<file path="config.mk">
export PLATFORM = asap7
export DESIGN_NAME = alu_result_stage
export DESIGN_NICKNAME = d
export VERILOG_FILES = /design/src/rtl/alu_pkg.sv /design/src/rtl/result_fifo.sv /design/src/rtl/alu_result_stage.sv
export SDC_FILE = /design/constraint.sdc
export NUM_CORES = 1
export LEC_CHECK = 0
export BUFFER_PORTS_ARGS = -buffer_cell BUFx2_ASAP7_75t_R
export CORE_UTILIZATION = 48
export CORNER = TC
export CTS_CLUSTER_DIAMETER = 8
export DETAILED_ROUTE_END_ITERATION = 8
export GPL_ROUTABILITY_DRIVEN = 0
export HOLD_SLACK_MARGIN = 15.0
export PLACE_DENSITY_LB_ADDON = 0.25
export SYNTH_ARGS = -nofsm -noshare
export SYNTH_HDL_FRONTEND = slang
export SYNTH_SLANG_ARGS = --single-unit
</file>
<file path="constraint.sdc">
# times in ps, capacitances in fF
create_clock -name clk -period 231 [get_ports clk]
set_clock_uncertainty 15 [all_clocks]
set_input_delay 11.55 -clock clk [delete_from_list [all_inputs] [get_ports clk]]
set_output_delay 11.55 -clock clk [all_outputs]
set_load 0.5 [all_outputs]
</file>
<file path="src/rtl/alu_pkg.sv">
// alu_pkg: types and helpers shared by the ALU result stage.
//   DEF_DATA_W / DEF_ADDR_W : default datapath and register-address widths
//   alu_cmd_e               : legal 3-bit ALU commands (4-bit codes 8..15 are illegal)
//   wb_entry_t              : writeback record {addr, data} at the default widths
//   updates_carry()         : 1 for commands whose carry-out lands in carry_flag
package alu_pkg;

  localparam int DEF_DATA_W = 8;
  localparam int DEF_ADDR_W = 4;

  typedef enum logic [2:0] {
    CMD_AND    = 3'd0,
    CMD_XOR    = 3'd1,
    CMD_OR     = 3'd2,
    CMD_LSL    = 3'd3,
    CMD_LSR    = 3'd4,
    CMD_ADD    = 3'd5,
    CMD_SUB    = 3'd6,
    CMD_PASS_A = 3'd7
  } alu_cmd_e;

  typedef struct packed {
    logic [DEF_ADDR_W-1:0] addr;
    logic [DEF_DATA_W-1:0] data;
  } wb_entry_t;

  // Logic ops and PASS_A leave the carry alone; shifts and arithmetic replace it.
  function automatic logic updates_carry(alu_cmd_e cmd);
    return (cmd inside {CMD_LSL, CMD_LSR, CMD_ADD, CMD_SUB});
  endfunction

endpackage

</file>
<file path="src/rtl/result_fifo.sv">
// result_fifo: DEPTH-entry in-order circular buffer of {addr, data} results.
//   clk, rst_n             : clock, asynchronous active-low reset (control only)
//   push, push_addr/data   : write a new entry at the tail (caller guarantees not full)
//   pop                    : retire the head; ignored while empty
//   head_valid/addr/data   : oldest entry, zero while empty
//   tail_valid/addr/data   : youngest entry (tail-1), zero while empty
//   count                  : occupancy, 0..DEPTH
module result_fifo #(
  parameter int DATA_W = 8,
  parameter int ADDR_W = 4,
  parameter int DEPTH  = 2,
  localparam int PTR_W = $clog2(DEPTH),
  localparam int CNT_W = PTR_W + 1
) (
  input  logic              clk,
  input  logic              rst_n,
  input  logic              push,
  input  logic [ADDR_W-1:0] push_addr,
  input  logic [DATA_W-1:0] push_data,
  input  logic              pop,
  output logic              head_valid,
  output logic [ADDR_W-1:0] head_addr,
  output logic [DATA_W-1:0] head_data,
  output logic              tail_valid,
  output logic [ADDR_W-1:0] tail_addr,
  output logic [DATA_W-1:0] tail_data,
  output logic [CNT_W-1:0]  count
);

  logic [ADDR_W-1:0] addr_mem [DEPTH];
  logic [DATA_W-1:0] data_mem [DEPTH];
  logic [PTR_W-1:0]  wr_ptr;
  logic [PTR_W-1:0]  rd_ptr;
  logic [PTR_W-1:0]  yng_ptr;
  logic              pop_ok;

  assign pop_ok  = pop & (count != '0);
  // DEPTH is a power of two, so pointer arithmetic wraps for free.
  assign yng_ptr = wr_ptr - PTR_W'(1);

  // Storage carries no reset; the read ports are masked by occupancy instead.
  always_ff @(posedge clk) begin
    if (push) begin
      addr_mem[wr_ptr] <= push_addr;
      data_mem[wr_ptr] <= push_data;
    end
  end

  always_ff @(posedge clk or negedge rst_n) begin
    if (!rst_n) begin
      wr_ptr <= '0;
      rd_ptr <= '0;
      count  <= '0;
    end else begin
      if (push)   wr_ptr <= wr_ptr + PTR_W'(1);
      if (pop_ok) rd_ptr <= rd_ptr + PTR_W'(1);
      case ({push, pop_ok})
        2'b10:   count <= count + CNT_W'(1);
        2'b01:   count <= count - CNT_W'(1);
        default: count <= count;
      endcase
    end
  end

  assign head_valid = (count != '0);
  assign tail_valid = head_valid;
  assign head_addr  = head_valid ? addr_mem[rd_ptr]  : '0;
  assign head_data  = head_valid ? data_mem[rd_ptr]  : '0;
  assign tail_addr  = tail_valid ? addr_mem[yng_ptr] : '0;
  assign tail_data  = tail_valid ? data_mem[yng_ptr] : '0;

endmodule

</file>
<file path="src/rtl/alu_result_stage.sv">
// alu_result_stage: captures ALU results on a valid/ready handshake, keeps the
// carry and zero flags, and buffers write-back results in order.
//   clk, rst_n                 : clock, asynchronous active-low reset
//   in_valid / in_ready        : input handshake; ready whenever the buffer has room
//   alu_cmd, rslt              : command that produced rslt, and the result itself
//   shiftcarry_out             : ALU carry / shifted-out bit
//   dest_addr, dest_we         : destination register; dest_we=0 means flags only
//   carry_flag, zero_flag      : flags of the last accepted legal op
//   illegal_cmd                : sticky, set when a command 8..15 is accepted
//   wb_valid/ready/addr/data   : oldest buffered result toward the register file
//   fwd_valid/addr/data        : youngest buffered result for operand bypass
//   count                      : buffer occupancy
module alu_result_stage
  import alu_pkg::*;
#(
  parameter int DATA_W = DEF_DATA_W,
  parameter int ADDR_W = DEF_ADDR_W,
  parameter int DEPTH  = 2
) (
  input  logic                     clk,
  input  logic                     rst_n,
  input  logic                     in_valid,
  output logic                     in_ready,
  input  logic [3:0]               alu_cmd,
  input  logic [DATA_W-1:0]        rslt,
  input  logic                     shiftcarry_out,
  input  logic [ADDR_W-1:0]        dest_addr,
  input  logic                     dest_we,
  output logic                     carry_flag,
  output logic                     zero_flag,
  output logic                     illegal_cmd,
  output logic                     wb_valid,
  input  logic                     wb_ready,
  output logic [ADDR_W-1:0]        wb_addr,
  output logic [DATA_W-1:0]        wb_data,
  output logic                     fwd_valid,
  output logic [ADDR_W-1:0]        fwd_addr,
  output logic [DATA_W-1:0]        fwd_data,
  output logic [$clog2(DEPTH):0]   count
);

  localparam int CNT_W = $clog2(DEPTH) + 1;

  logic     acc;
  logic     legal;
  logic     push;
  alu_cmd_e cmd;

  // Ready looks only at occupancy: a full buffer stalls even if the head
  // is leaving this cycle, which keeps in_ready off the wb_ready path.
  assign in_ready = (count < CNT_W'(DEPTH));
  assign acc      = in_valid & in_ready;
  assign legal    = ~alu_cmd[3];
  assign cmd      = alu_cmd_e'(alu_cmd[2:0]);
  assign push     = acc & legal & dest_we;

  // Flag stage: every state change is qualified by acc, so inputs are don't-care while idle.
  always_ff @(posedge clk or negedge rst_n) begin
    if (!rst_n) begin
      carry_flag  <= 1'b0;
      zero_flag   <= 1'b0;
      illegal_cmd <= 1'b0;
    end else if (acc) begin
      if (legal) begin
        zero_flag <= (rslt == '0);
        if (updates_carry(cmd)) carry_flag <= shiftcarry_out;
      end else begin
        illegal_cmd <= 1'b1;
      end
    end
  end

  result_fifo #(
    .DATA_W (DATA_W),
    .ADDR_W (ADDR_W),
    .DEPTH  (DEPTH)
  ) u_fifo (
    .clk        (clk),
    .rst_n      (rst_n),
    .push       (push),
    .push_addr  (dest_addr),
    .push_data  (rslt),
    .pop        (wb_ready),
    .head_valid (wb_valid),
    .head_addr  (wb_addr),
    .head_data  (wb_data),
    .tail_valid (fwd_valid),
    .tail_addr  (fwd_addr),
    .tail_data  (fwd_data),
    .count      (count)
  );

endmodule

</file>
==> flow_summary.yaml, run 1 <==
outcome:
  status: "finished, violations left"
  violations: "setup timing"
job:
  max_cap_violations: 0
power:
  total_leakage_power_uw: 0.0334
  power_uw: 1150
  p_per_area_nw_per_um2: 30300
  ir_drop_mv: 6.86
yosys:
  syn_inst: 188
  yosys.area.top_type: "DFFHQNx1"
  syn_area_sq_um: 24.3
  synth_top_area_share_pct: 28.8
  yosysSeqAreaShare_pct: 39.7
  synthTopCellsByArea: "DFFHQNx1, NAND2x1, OA211x2"
  avgSynthCellArea_sq_um: 0.129
  synth.distinct_cells: 24
  ys_seq_elements: 31
  ys.warnings.count: 1
sta:
  setup_violations: 50
  timing.hold.ws_ps: 18.7
  hold_viol_final: 0
  slew_viol_final: 0
  relSlewSlack_pct: 83.6
  fmaxAchievable_ghz: 3.73
  layout_setup_ws_ps: -37.2
  finalCritPeriodShare_pct: 116
  rsz0062_at_grt: "true"
  tightestPinTransition_ps: 52.4
  post-route-min-period_ps: 268
die:
  coreArea_sq_um: 49.7
  die_y_um: 9.12
  die_area_sq_um: 83.1
  pin_count: 54
  start_util_pct: 49.0
  dieWidth_um: 9.12
  rows: 26
worst_setup_path:
  worstPathRequired_ps: 204
  ff2ff_path_depth: 6
  crit_path_top_delay_cell: "DFFASRHQNx1"
  arrival_ps: 242
  critPathCaptureType: "output port"
  path_cells: "INVx2, BUFx12f, NAND2x1, OA211x2, BUFx3"
  r2r_start: "u_fifo.wr_ptr"
  crit_fanout: 24
  start_kind: "register"
  path_class: "reg2out"
  max_stage_delay_ps: 71
  timing.rr.end: "u_fifo.data_mem[0][4]"
  rrSetupSlack_ps: -20
grt:
  overflow: 0
  grtUsageTotal_pct: 8.84
  grt_pass1_wl_um: 894
  grt_pass1_vias: 2040
  grt_start_max_net_pins: 25
placed_design:
  dp.cells: 295
  placed_area_sq_um: 29.5
  dpl.hpwl_um: 338
  placement.io_buffers: 53
min_path:
  hp-start: "dest_addr[3]"
  hp-class: "in2reg"
  min_to: "u_fifo.addr_mem[1][3]"
  hold_path_depth: 5
cts:
  cts_tree: "done"
  cts-buffers-inserted: 5
  clk_latency_ps: 50
  cts.clk_slew.worst_paths_ps: 30
  cts_root_buf: "BUFx2"
  cts.sinks: 31
  htree_levels: 2
  clockBufferDepth: 2
cells_and_area:
  multi_input_area_sq_um: 13.3
  drive_gt1_share_pct: 68.2
  fin_area_sq_um: 38.0
  final_core_util_pct: 76.5
  final_common_cell: "BUFx2"
  fillers: 252
  fin_nets: 345
  instances_no_fill: 376
  most-common-layout-cells: "BUFx2, BUFx3, NAND2x1"
  seq_area_sq_um: 9.65
  area_delta_synth_final_pct: 56.1
  diodes: 0
detailed_routing:
  drt_first_pass_iters: 2
  viasPerCell: 5.89
  drt_iter0_markers: 30
  dr_wl_m3_um: 327
  wl_m4_um: 53
  final_antenna_net_count: 0
  wire_per_inst_um: 1.60
  drt_wl_total_um: 602
  vias: 2213
  drc: 0
  wl_m2_um: 187
## routing by layer
| layer | vias up | GRT usage (%) | part of all wire, % |
|---|---|---|---|
| M2 | 1166 | 15.8 | 31 |
| M4 | 41 | 3.49 | 8.8 |
| M3 | 122 | 20.0 | 54 |
| M7 | - | 0 | 0 |
| M5 | 0 | 3.33 | 5.5 |
| M6 | 0 | 0 | 0 |
| M1 | 884 | - | - |
## repair_timing
action / CTS / global route
pin swaps: 1 / 3
endpoints found under the setup margin: 26 / 52
endpoints found under the hold margin: 38 / 0
cloned: 3 / 4
hold buffers: 58 / 0
setup buffers: 5 / 4
resized for setup: 38 / 24
## cells in the mapped netlist
| master | instances |
|---|---|
| INVx1 | 20 |
| OA211x2 | 25 |
| AND2x2 | 2 |
| DFFASRHQNx1 | 7 |
| BUFx12f | 2 |
| BUFx6f | 2 |
| INVx2 | 1 |
| AO21x1 | 3 |
| OR3x1 | 2 |
| BUFx3 | 1 |
| OAI21x1 | 1 |
| OR5x1 | 1 |
| BUFx2 | 8 |
| TIEHIx1 | 1 |
| DFFHQNx1 | 24 |
| BUFx4f | 1 |
| OR4x1 | 4 |
| NAND2x1 | 50 |
| XNOR2x2 | 3 |
| AND4x1 | 1 |
| NOR2x1 | 2 |
| OR2x2 | 1 |
| OA21x2 | 25 |
| NAND2x2 | 1 |
## final cells by class
type	count	share of cell area, %
clock buffer	8	1.77
multi-input combinational	121	34.9
tap	52	3.99
inverter	21	2.46
tie	7	0.806
sequential	31	25.4
timing repair buffer	136	30.6
## power breakdown
group          switching (uW)  total [uW]  internal, uW
clock                    52.7        94.6          41.9
combinational             241         688           446
sequential               86.0         369           283
## critical path: cells and delay by family, from the launching register on
| family | cells | cell delay (ps) |
|---|---|---|
| AND/OR/NAND/NOR | 1 | 12 |
| AO/OA/AOI/OAI | 1 | 38 |
| buffers and inverters | 3 | 63 |
| flip-flops | 1 | 71 |
## state kept, by name, indices dropped and copies added, names as in the netlist
name,cells
carry_flag,1
illegal_cmd,1
u_fifo.addr_mem,8
u_fifo.count,2
u_fifo.data_mem,16
u_fifo.rd_ptr,1
u_fifo.wr_ptr,1
zero_flag,1
## worst max path at each step
stage	end	start
6_report	fwd_data[2]	u_fifo.wr_ptr
3_5_place_dp	u_fifo.data_mem[0][4]	u_fifo.count[1]
2_1_floorplan	u_fifo.data_mem[0][0]	u_fifo.count[1]
5_1_grt	fwd_data[2]	u_fifo.wr_ptr
4_1_cts	fwd_data[1]	u_fifo.count[1]
3_3_place_gp	u_fifo.data_mem[0][5]	u_fifo.count[1]
## per-stage QoR
stage | setup TNS [ps] | setup slack, ps
4_1_cts | -847 | -31.3
3_3_place_gp | 0 | 6.97
2_1_floorplan | -185 | -11.7
3_5_place_dp | 0 | 3.26
5_1_grt | -1445 | -41.8
6_report | -1216 | -37.2
## cell families after synthesis
kind of cell | Yosys count | share of synthesized area (%)
simple gates | 64 | 23.7
xor+xnor | 3 | 1.98
flops | 31 | 39.7
buf+inv | 35 | 10.4
compound gates | 54 | 24.0
other cells | 1 | 0.180
Power figures use the tool's default switching activity.
==> run 2, diff against run 1 <==
Settings changed: PLACE_DENSITY set to 0.87, PLACE_DENSITY_LB_ADDON 0.25 to not set.
==> run 2 against run 1 <==
The flow still finishes with violations (setup timing). Cell count increased by 0.53%. Sequential power about the same. Wire length rose by 6.5%. Critical path type unchanged. Largest power group unchanged.
==> flow_summary.yaml, run 2 (same netlist as run 1, synthesis figures left out) <==
detailed_routing:
  vias: 2249
  viasPerCell: 5.95
  drt_first_pass_iters: 3
  drt_iter0_markers: 55
  final_antenna_net_count: 0
  drt_wl_total_um: 641
  drc: 0
  wire_per_inst_um: 1.70
sta:
  finalCritPeriodShare_pct: 117
  layout_setup_ws_ps: -40.0
  post-route-min-period_ps: 271
  slew_viol_final: 0
  setup_violations: 51
  rsz0062_at_grt: "true"
  relSlewSlack_pct: 83.1
  fmaxAchievable_ghz: 3.69
  tightestPinTransition_ps: 53.9
  hold_viol_final: 0
outcome:
  status: "finished, violations left"
  violations: "setup timing"
power:
  p_switching_uw: 388
  switching_share_pct: 33.5
  p_seq_share_pct: 32.1
  internal-power_uw: 770
  power_uw: 1160
  power.share.clock_pct: 9.0
  ir_drop_mv: 6.48
  p_per_area_nw_per_um2: 30300
  pwr-share-comb_pct: 58.9
  total_leakage_power_uw: 0.0338
worst_setup_path:
  critPathCaptureType: "output port"
  crit_family: "flip-flops"
  worstPathRequired_ps: 204
  arrival_ps: 244
  max_stage_delay_ps: 71
  path_cells: "INVx2, BUFx12f, NAND2x1, OA211x2, BUFx3"
  crit_buf_inv: 3
  r2r_start: "u_fifo.count[1]"
  crit_path_top_delay_cell: "DFFASRHQNx1"
  startpoint: "u_fifo.wr_ptr"
  rrSetupSlack_ps: -23
  path_class: "reg2out"
  start_kind: "register"
  crit_fanout: 24
cells_and_area:
  most-common-layout-cells: "BUFx2, BUFx3, NAND2x1"
  drive_gt1_share_pct: 69.0
  regMostFlops: "u_fifo.data_mem"
  area_delta_synth_final_pct: 57.4
  fin_area_sq_um: 38.3
  diodes: 0
  final_common_cell: "BUFx2"
  reg_top3: "u_fifo.data_mem x16, u_fifo.addr_mem x8, u_fifo.count x2"
  fin_nets: 347
  largest_reg_flops: 16
cts:
  cts_tree: "done"
  cts.clk_slew.worst_paths_ps: 32
  clk_latency_ps: 50
  cts.sinks: 31
  cts-buffers-inserted: 5
  cts_root_buf: "BUFx2"
  clockBufferDepth: 2
  htree_levels: 2
die:
  pin_count: 54
  start_util_pct: 49.0
  rows: 26
  die_y_um: 9.12
  die_area_sq_um: 83.1
  dieWidth_um: 9.12
  coreArea_sq_um: 49.7
grt:
  grt_pass1_wl_um: 919
  grt_pass1_vias: 2082
  grtUsageTotal_pct: 8.94
  grt_start_max_net_pins: 26
  overflow: 0
min_path:
  hp-class: "in2reg"
  hp-start: "rslt[2]"
placed_design:
  placed_area_sq_um: 29.7
  dpl.hpwl_um: 332
  placement.io_buffers: 53
job:
  max_cap_violations: 0
==> run 2: changes by cell type in the layout (fill, tap and decap cells not counted) <==
cell / before / now
BUFx10: 1 / 2
BUFx3: 34 / 35
NAND2x2: 20 / 22
AND2x2: 1 / 2
AND2x4: 1 / 0
NAND2x1: 31 / 29
BUFx4f: 2 / 1
INVx3: 0 / 1
==> run 2: final cells by class <==
type | instances | area (sq um)
multi-input cells | 121 | 13.3
repair buffers | 138 | 11.8
fillers | 229 | 11.4
flip-flops and latches | 31 | 9.65
well taps | 52 | 1.52
inverters | 21 | 0.933
clock buffers | 7 | 0.685
tie cells | 7 | 0.306
clock inverters | 1 | 0.0729
==> run 2: timing repair <==
| action | in CTS | in global routing |
|---|---|---|
| gates cloned | 3 | 4 |
| endpoints found under the hold margin | 38 | 1 |
| hold buffers | 58 | 1 |
| setup endpoints to repair | 27 | 52 |
| setup buffers | 4 | 4 |
| resized for setup | 23 | 38 |
| pin swaps | 4 | 2 |
==> run 2: final timing paths <==
| path | to | cells after the start |
|---|---|---|
| setup / recovery | fwd_data[7] | 5 |
| hold / removal | u_fifo.data_mem[0][2] | 5 |
| setup reg to reg | u_fifo.addr_mem[0][3] | 6 |
| hold reg to reg | u_fifo.data_mem[1][0] | 2 |
| max in group asynchronous | u_fifo.rd_ptr | 7 |
| min in group asynchronous | illegal_cmd | 7 |
==> run 2: per-stage QoR <==
step / worst slack [ps] / hold WS [ps] / std cells / utilization [%] / TNS [ps]
2_1_floorplan: -11.7 / -24.6 / 194 / - / -185
3_3_place_gp: 8.58 / -4.79 / 296 / 59.7 / 0
3_5_place_dp: 4.67 / -4.41 / 296 / 59.7 / 0
4_1_cts: -37.5 / 15.9 / 369 / 72.2 / -889
5_1_grt: -47.7 / 14.8 / 378 / 77.1 / -1677
6_report: -40.0 / 17.6 / 378 / 77.1 / -1366
==> run 2: per-layer routing <==
metal / track usage (%) / wire [um]
M2: 17.6 / 209
M3: 19.3 / 332
M4: 2.83 / 65
M5: 3.60 / 34
M6: 0 / 0
M7: 0 / 0
==> run 2: worst reg2reg max path: cells and delay by family, from the launching register on <==
kind | cells | stage delay (ps)
buffers and inverters | 2 | 58
flip-flops | 1 | 66
AO/OA/AOI/OAI | 1 | 23
AND/OR/NAND/NOR | 3 | 80
==> run 2: power groups by stage <==
stage               Combinational (uW)  Clock (uW)  Sequential [uW]
floorplan                          372           0              354
global placement                   514           0              361
detailed placement                 521           0              361
CTS                                603         105              353
global route                       710         110              376
finish                             682         105              372
==> run 3, diff against run 2 <==
Settings changed: SYNTH_HIERARCHICAL set to 1, SYNTH_MINIMUM_KEEP_SIZE set to 0.
==> run 3 against run 2 <==
The run still ends with setup timing unresolved. Synthesized area increased by 1.7%. Combinational power decreased by 44%. Synthesized cell count increased by 9.6%. Total power decreased by 31%. Sequential power decreased by 12%. Critical path depth increased by 2. Count of clock-buffer cells in the layout increased by 1. Cell count increased by 1.6%. Global-route usage decreased by 0.68 points. Register-to-register slack got worse by 10 ps. Non-clock buffer count decreased by 9. Via count decreased by 0.18%. Critical path type is now reg2reg. Critical endpoint is now u_fifo/addr_mem[1][2]. Highest routed layer unchanged.
==> flow_summary.yaml, run 3 <==
yosys:
  ys.warnings.count: 33
  syn_area_sq_um: 24.7
  ys.flop_type: "DFFHQNx1"
  yosys.area.top_type: "DFFHQNx1"
  async_flop_share_pct: 22.6
  yosysSeqAreaShare_pct: 39.0
  synthTopCellsByArea: "DFFHQNx1, OA211x2, DFFASRHQNx1"
  synth.most_common_cell: "INVx1"
  ys_seq_elements: 31
  avgSynthCellArea_sq_um: 0.120
  syn_inst: 206
  yosys-top-cells-count: "INVx1, NAND2x1, AO21x1, OA211x2"
  synth_top_area_share_pct: 28.3
  synth.distinct_cells: 25
power:
  pwr-share-comb_pct: 47.9
  switching_share_pct: 35.4
  p_per_area_nw_per_um2: 21800
  power_uw: 795
  total_leakage_power_uw: 0.0343
  p_switching_uw: 281
  ir_drop_mv: 6.82
  power.share.clock_pct: 10.7
  internal-power_uw: 514
  p_seq_share_pct: 41.4
sta:
  fmaxAchievable_ghz: 3.79
  layout_setup_ws_ps: -33.2
  rsz0062_at_grt: "true"
  slew_viol_final: 0
  finalCritPeriodShare_pct: 114
  hold_viol_final: 0
  tightestPinTransition_ps: 57.2
  final.setup.tns_ps: -1445
  timing.hold.ws_ps: 17.5
  relSlewSlack_pct: 82.1
  setup_violations: 53
  post-route-min-period_ps: 264
grt:
  grtUsageTotal_pct: 8.26
  grt_pass1_wl_um: 917
  overflow: 0
  grt_pass1_vias: 2128
  grt_start_max_net_pins: 39
worst_setup_path:
  timing.rr.end: "u_fifo/addr_mem[1][2]"
  r2r_start: "u_fifo/count[1]"
  rrSetupSlack_ps: -33
  worstPathRequired_ps: 253
  start_kind: "register"
  critPathCaptureType: "register"
  path_class: "reg2reg"
  arrival_ps: 286
  ff2ff_path_depth: 7
  crit_fanout: 16
cts:
  clk_latency_ps: 50
  cts_root_buf: "BUFx2"
  htree_levels: 2
  cts-buffers-inserted: 5
  cts_tree: "done"
  cts.clk_slew.worst_paths_ps: 30
  cts.sinks: 31
  clockBufferDepth: 2
die:
  die_y_um: 9.18
  coreArea_sq_um: 50.0
  dieWidth_um: 9.18
  start_util_pct: 49.4
  rows: 26
  die_area_sq_um: 84.3
  pin_count: 54
placed_design:
  placed_area_sq_um: 30.6
  dpl.hpwl_um: 377
  placement.io_buffers: 53
job:
  max_cap_violations: 0
cells_and_area:
  fillers: 235
  fin_area_sq_um: 36.4
  diodes: 0
  final_common_cell: "BUFx2"
  reg_top3: "u_fifo/data_mem x16, u_fifo/addr_mem x8, u_fifo/count x2"
  drive_gt1_share_pct: 54.2
  area_delta_synth_final_pct: 47.3
  multi_input_area_sq_um: 12.1
  largest_reg_flops: 16
  regMostFlops: "u_fifo/data_mem"
  seq_area_sq_um: 9.65
  fin_nets: 353
  final_core_util_pct: 72.8
  most-common-layout-cells: "BUFx2, INVx1, NAND2x1, OA211x2, AO21x1"
min_path:
  hp-class: "in2reg"
  hold_path_depth: 5
  hp-start: "rslt[5]"
  min_to: "u_fifo/data_mem[0][5]"
detailed_routing:
  drt_wl_total_um: 556
  vias: 2245
  wire_per_inst_um: 1.45
  final_antenna_net_count: 0
  drt_iter0_markers: 55
  drc: 0
  viasPerCell: 5.85
  drt_first_pass_iters: 3
outcome:
  violations: "setup timing"
  status: "finished, violations left"
-- run 3: cell count changes after synthesis, moves of 2 or more --
| cell | previous run | this run |
|---|---|---|
| AO21x1 | 3 | 25 |
| BUFx12f | 2 | 0 |
| NOR2x1 | 2 | 4 |
| INVx1 | 20 | 33 |
| NAND2x1 | 50 | 27 |
| OA21x2 | 25 | 2 |
| OR4x1 | 4 | 2 |
| BUFx2 | 8 | 5 |
| BUFx3 | 1 | 7 |
| AND3x1 | 0 | 24 |
-- run 3: cells by family after synthesis --
| family | synth area share [%] |
|---|---|
| compound gates | 22.8 |
| xor+xnor | 2.59 |
| buf+inv | 12.3 |
| flops | 39.0 |
| other cells | 0.354 |
| simple gates | 22.9 |
-- run 3: how the worst max path moves through the flow --
stage,from,endpoint,slack (ps),cells past startpoint
6_report,u_fifo/count[1],u_fifo/addr_mem[1][2],-33,7
5_1_grt,u_fifo/count[1],wb_data[6],-40,5
4_1_cts,u_fifo/count[1],fwd_data[0],-32,5
3_5_place_dp,u_fifo/count[1],u_fifo/data_mem[1][0],-29,6
3_3_place_gp,u_fifo/count[1],u_fifo/data_mem[0][2],-25,6
2_1_floorplan,u_fifo/count[1],u_fifo/count[1],-47,7
-- run 3: repair_timing --
action	4_1_cts	5_1_grt
gates cloned	2	0
pin swaps	11	4
hold endpoints to repair	37	2
setup buffers	3	1
hold buffers	52	2
resized for setup	29	2
endpoints found under the setup margin	53	54
-- run 3: per-layer routing --
layer | global-route usage, % | vias up | wire length (um)
M1 | - | 921 | -
M2 | 15.6 | 1155 | 187
M3 | 18.1 | 141 | 290
M4 | 3.93 | 28 | 61
M5 | 2.10 | 0 | 16
M6 | 0 | 0 | 0
M7 | 0 | - | 0
-- run 3: metrics by stage --
step / setup slack [ps] / cells
2_1_floorplan: -46.9 / 211
3_3_place_gp: -25.1 / 316
3_5_place_dp: -29.1 / 316
4_1_cts: -31.6 / 381
5_1_grt: -40.2 / 384
6_report: -33.2 / 384
-- run 3: layout make-up --
| type | count | area share [%] |
|---|---|---|
| inverters | 34 | 4.36 |
| clock buffers | 8 | 1.60 |
| flip-flops and latches | 31 | 26.5 |
| multi-input cells | 123 | 33.3 |
| tie cells | 7 | 0.840 |
| well taps | 52 | 4.16 |
| repair buffers | 129 | 29.3 |
-- run 3: power by group through the flow --
stage          Combinational (uW)  Clock (uW)  Sequential (uW)
2_1_floorplan                 283           0              334
3_3_place_gp                  343           0              335
3_5_place_dp                  348           0              336
4_1_cts                       379        85.1              329
5_1_grt                       400        90.2              334
6_report                      381        84.8              329
-- run 3: worst max-delay path, stage by stage, from the launching register on --
cell and delay (ps):
DFFASRHQNx1 64, BUFx3 23, INVx3 7, OR3x2 37, NOR2x2 27, BUFx6f 31
AND3x1 27, AO21x1 16
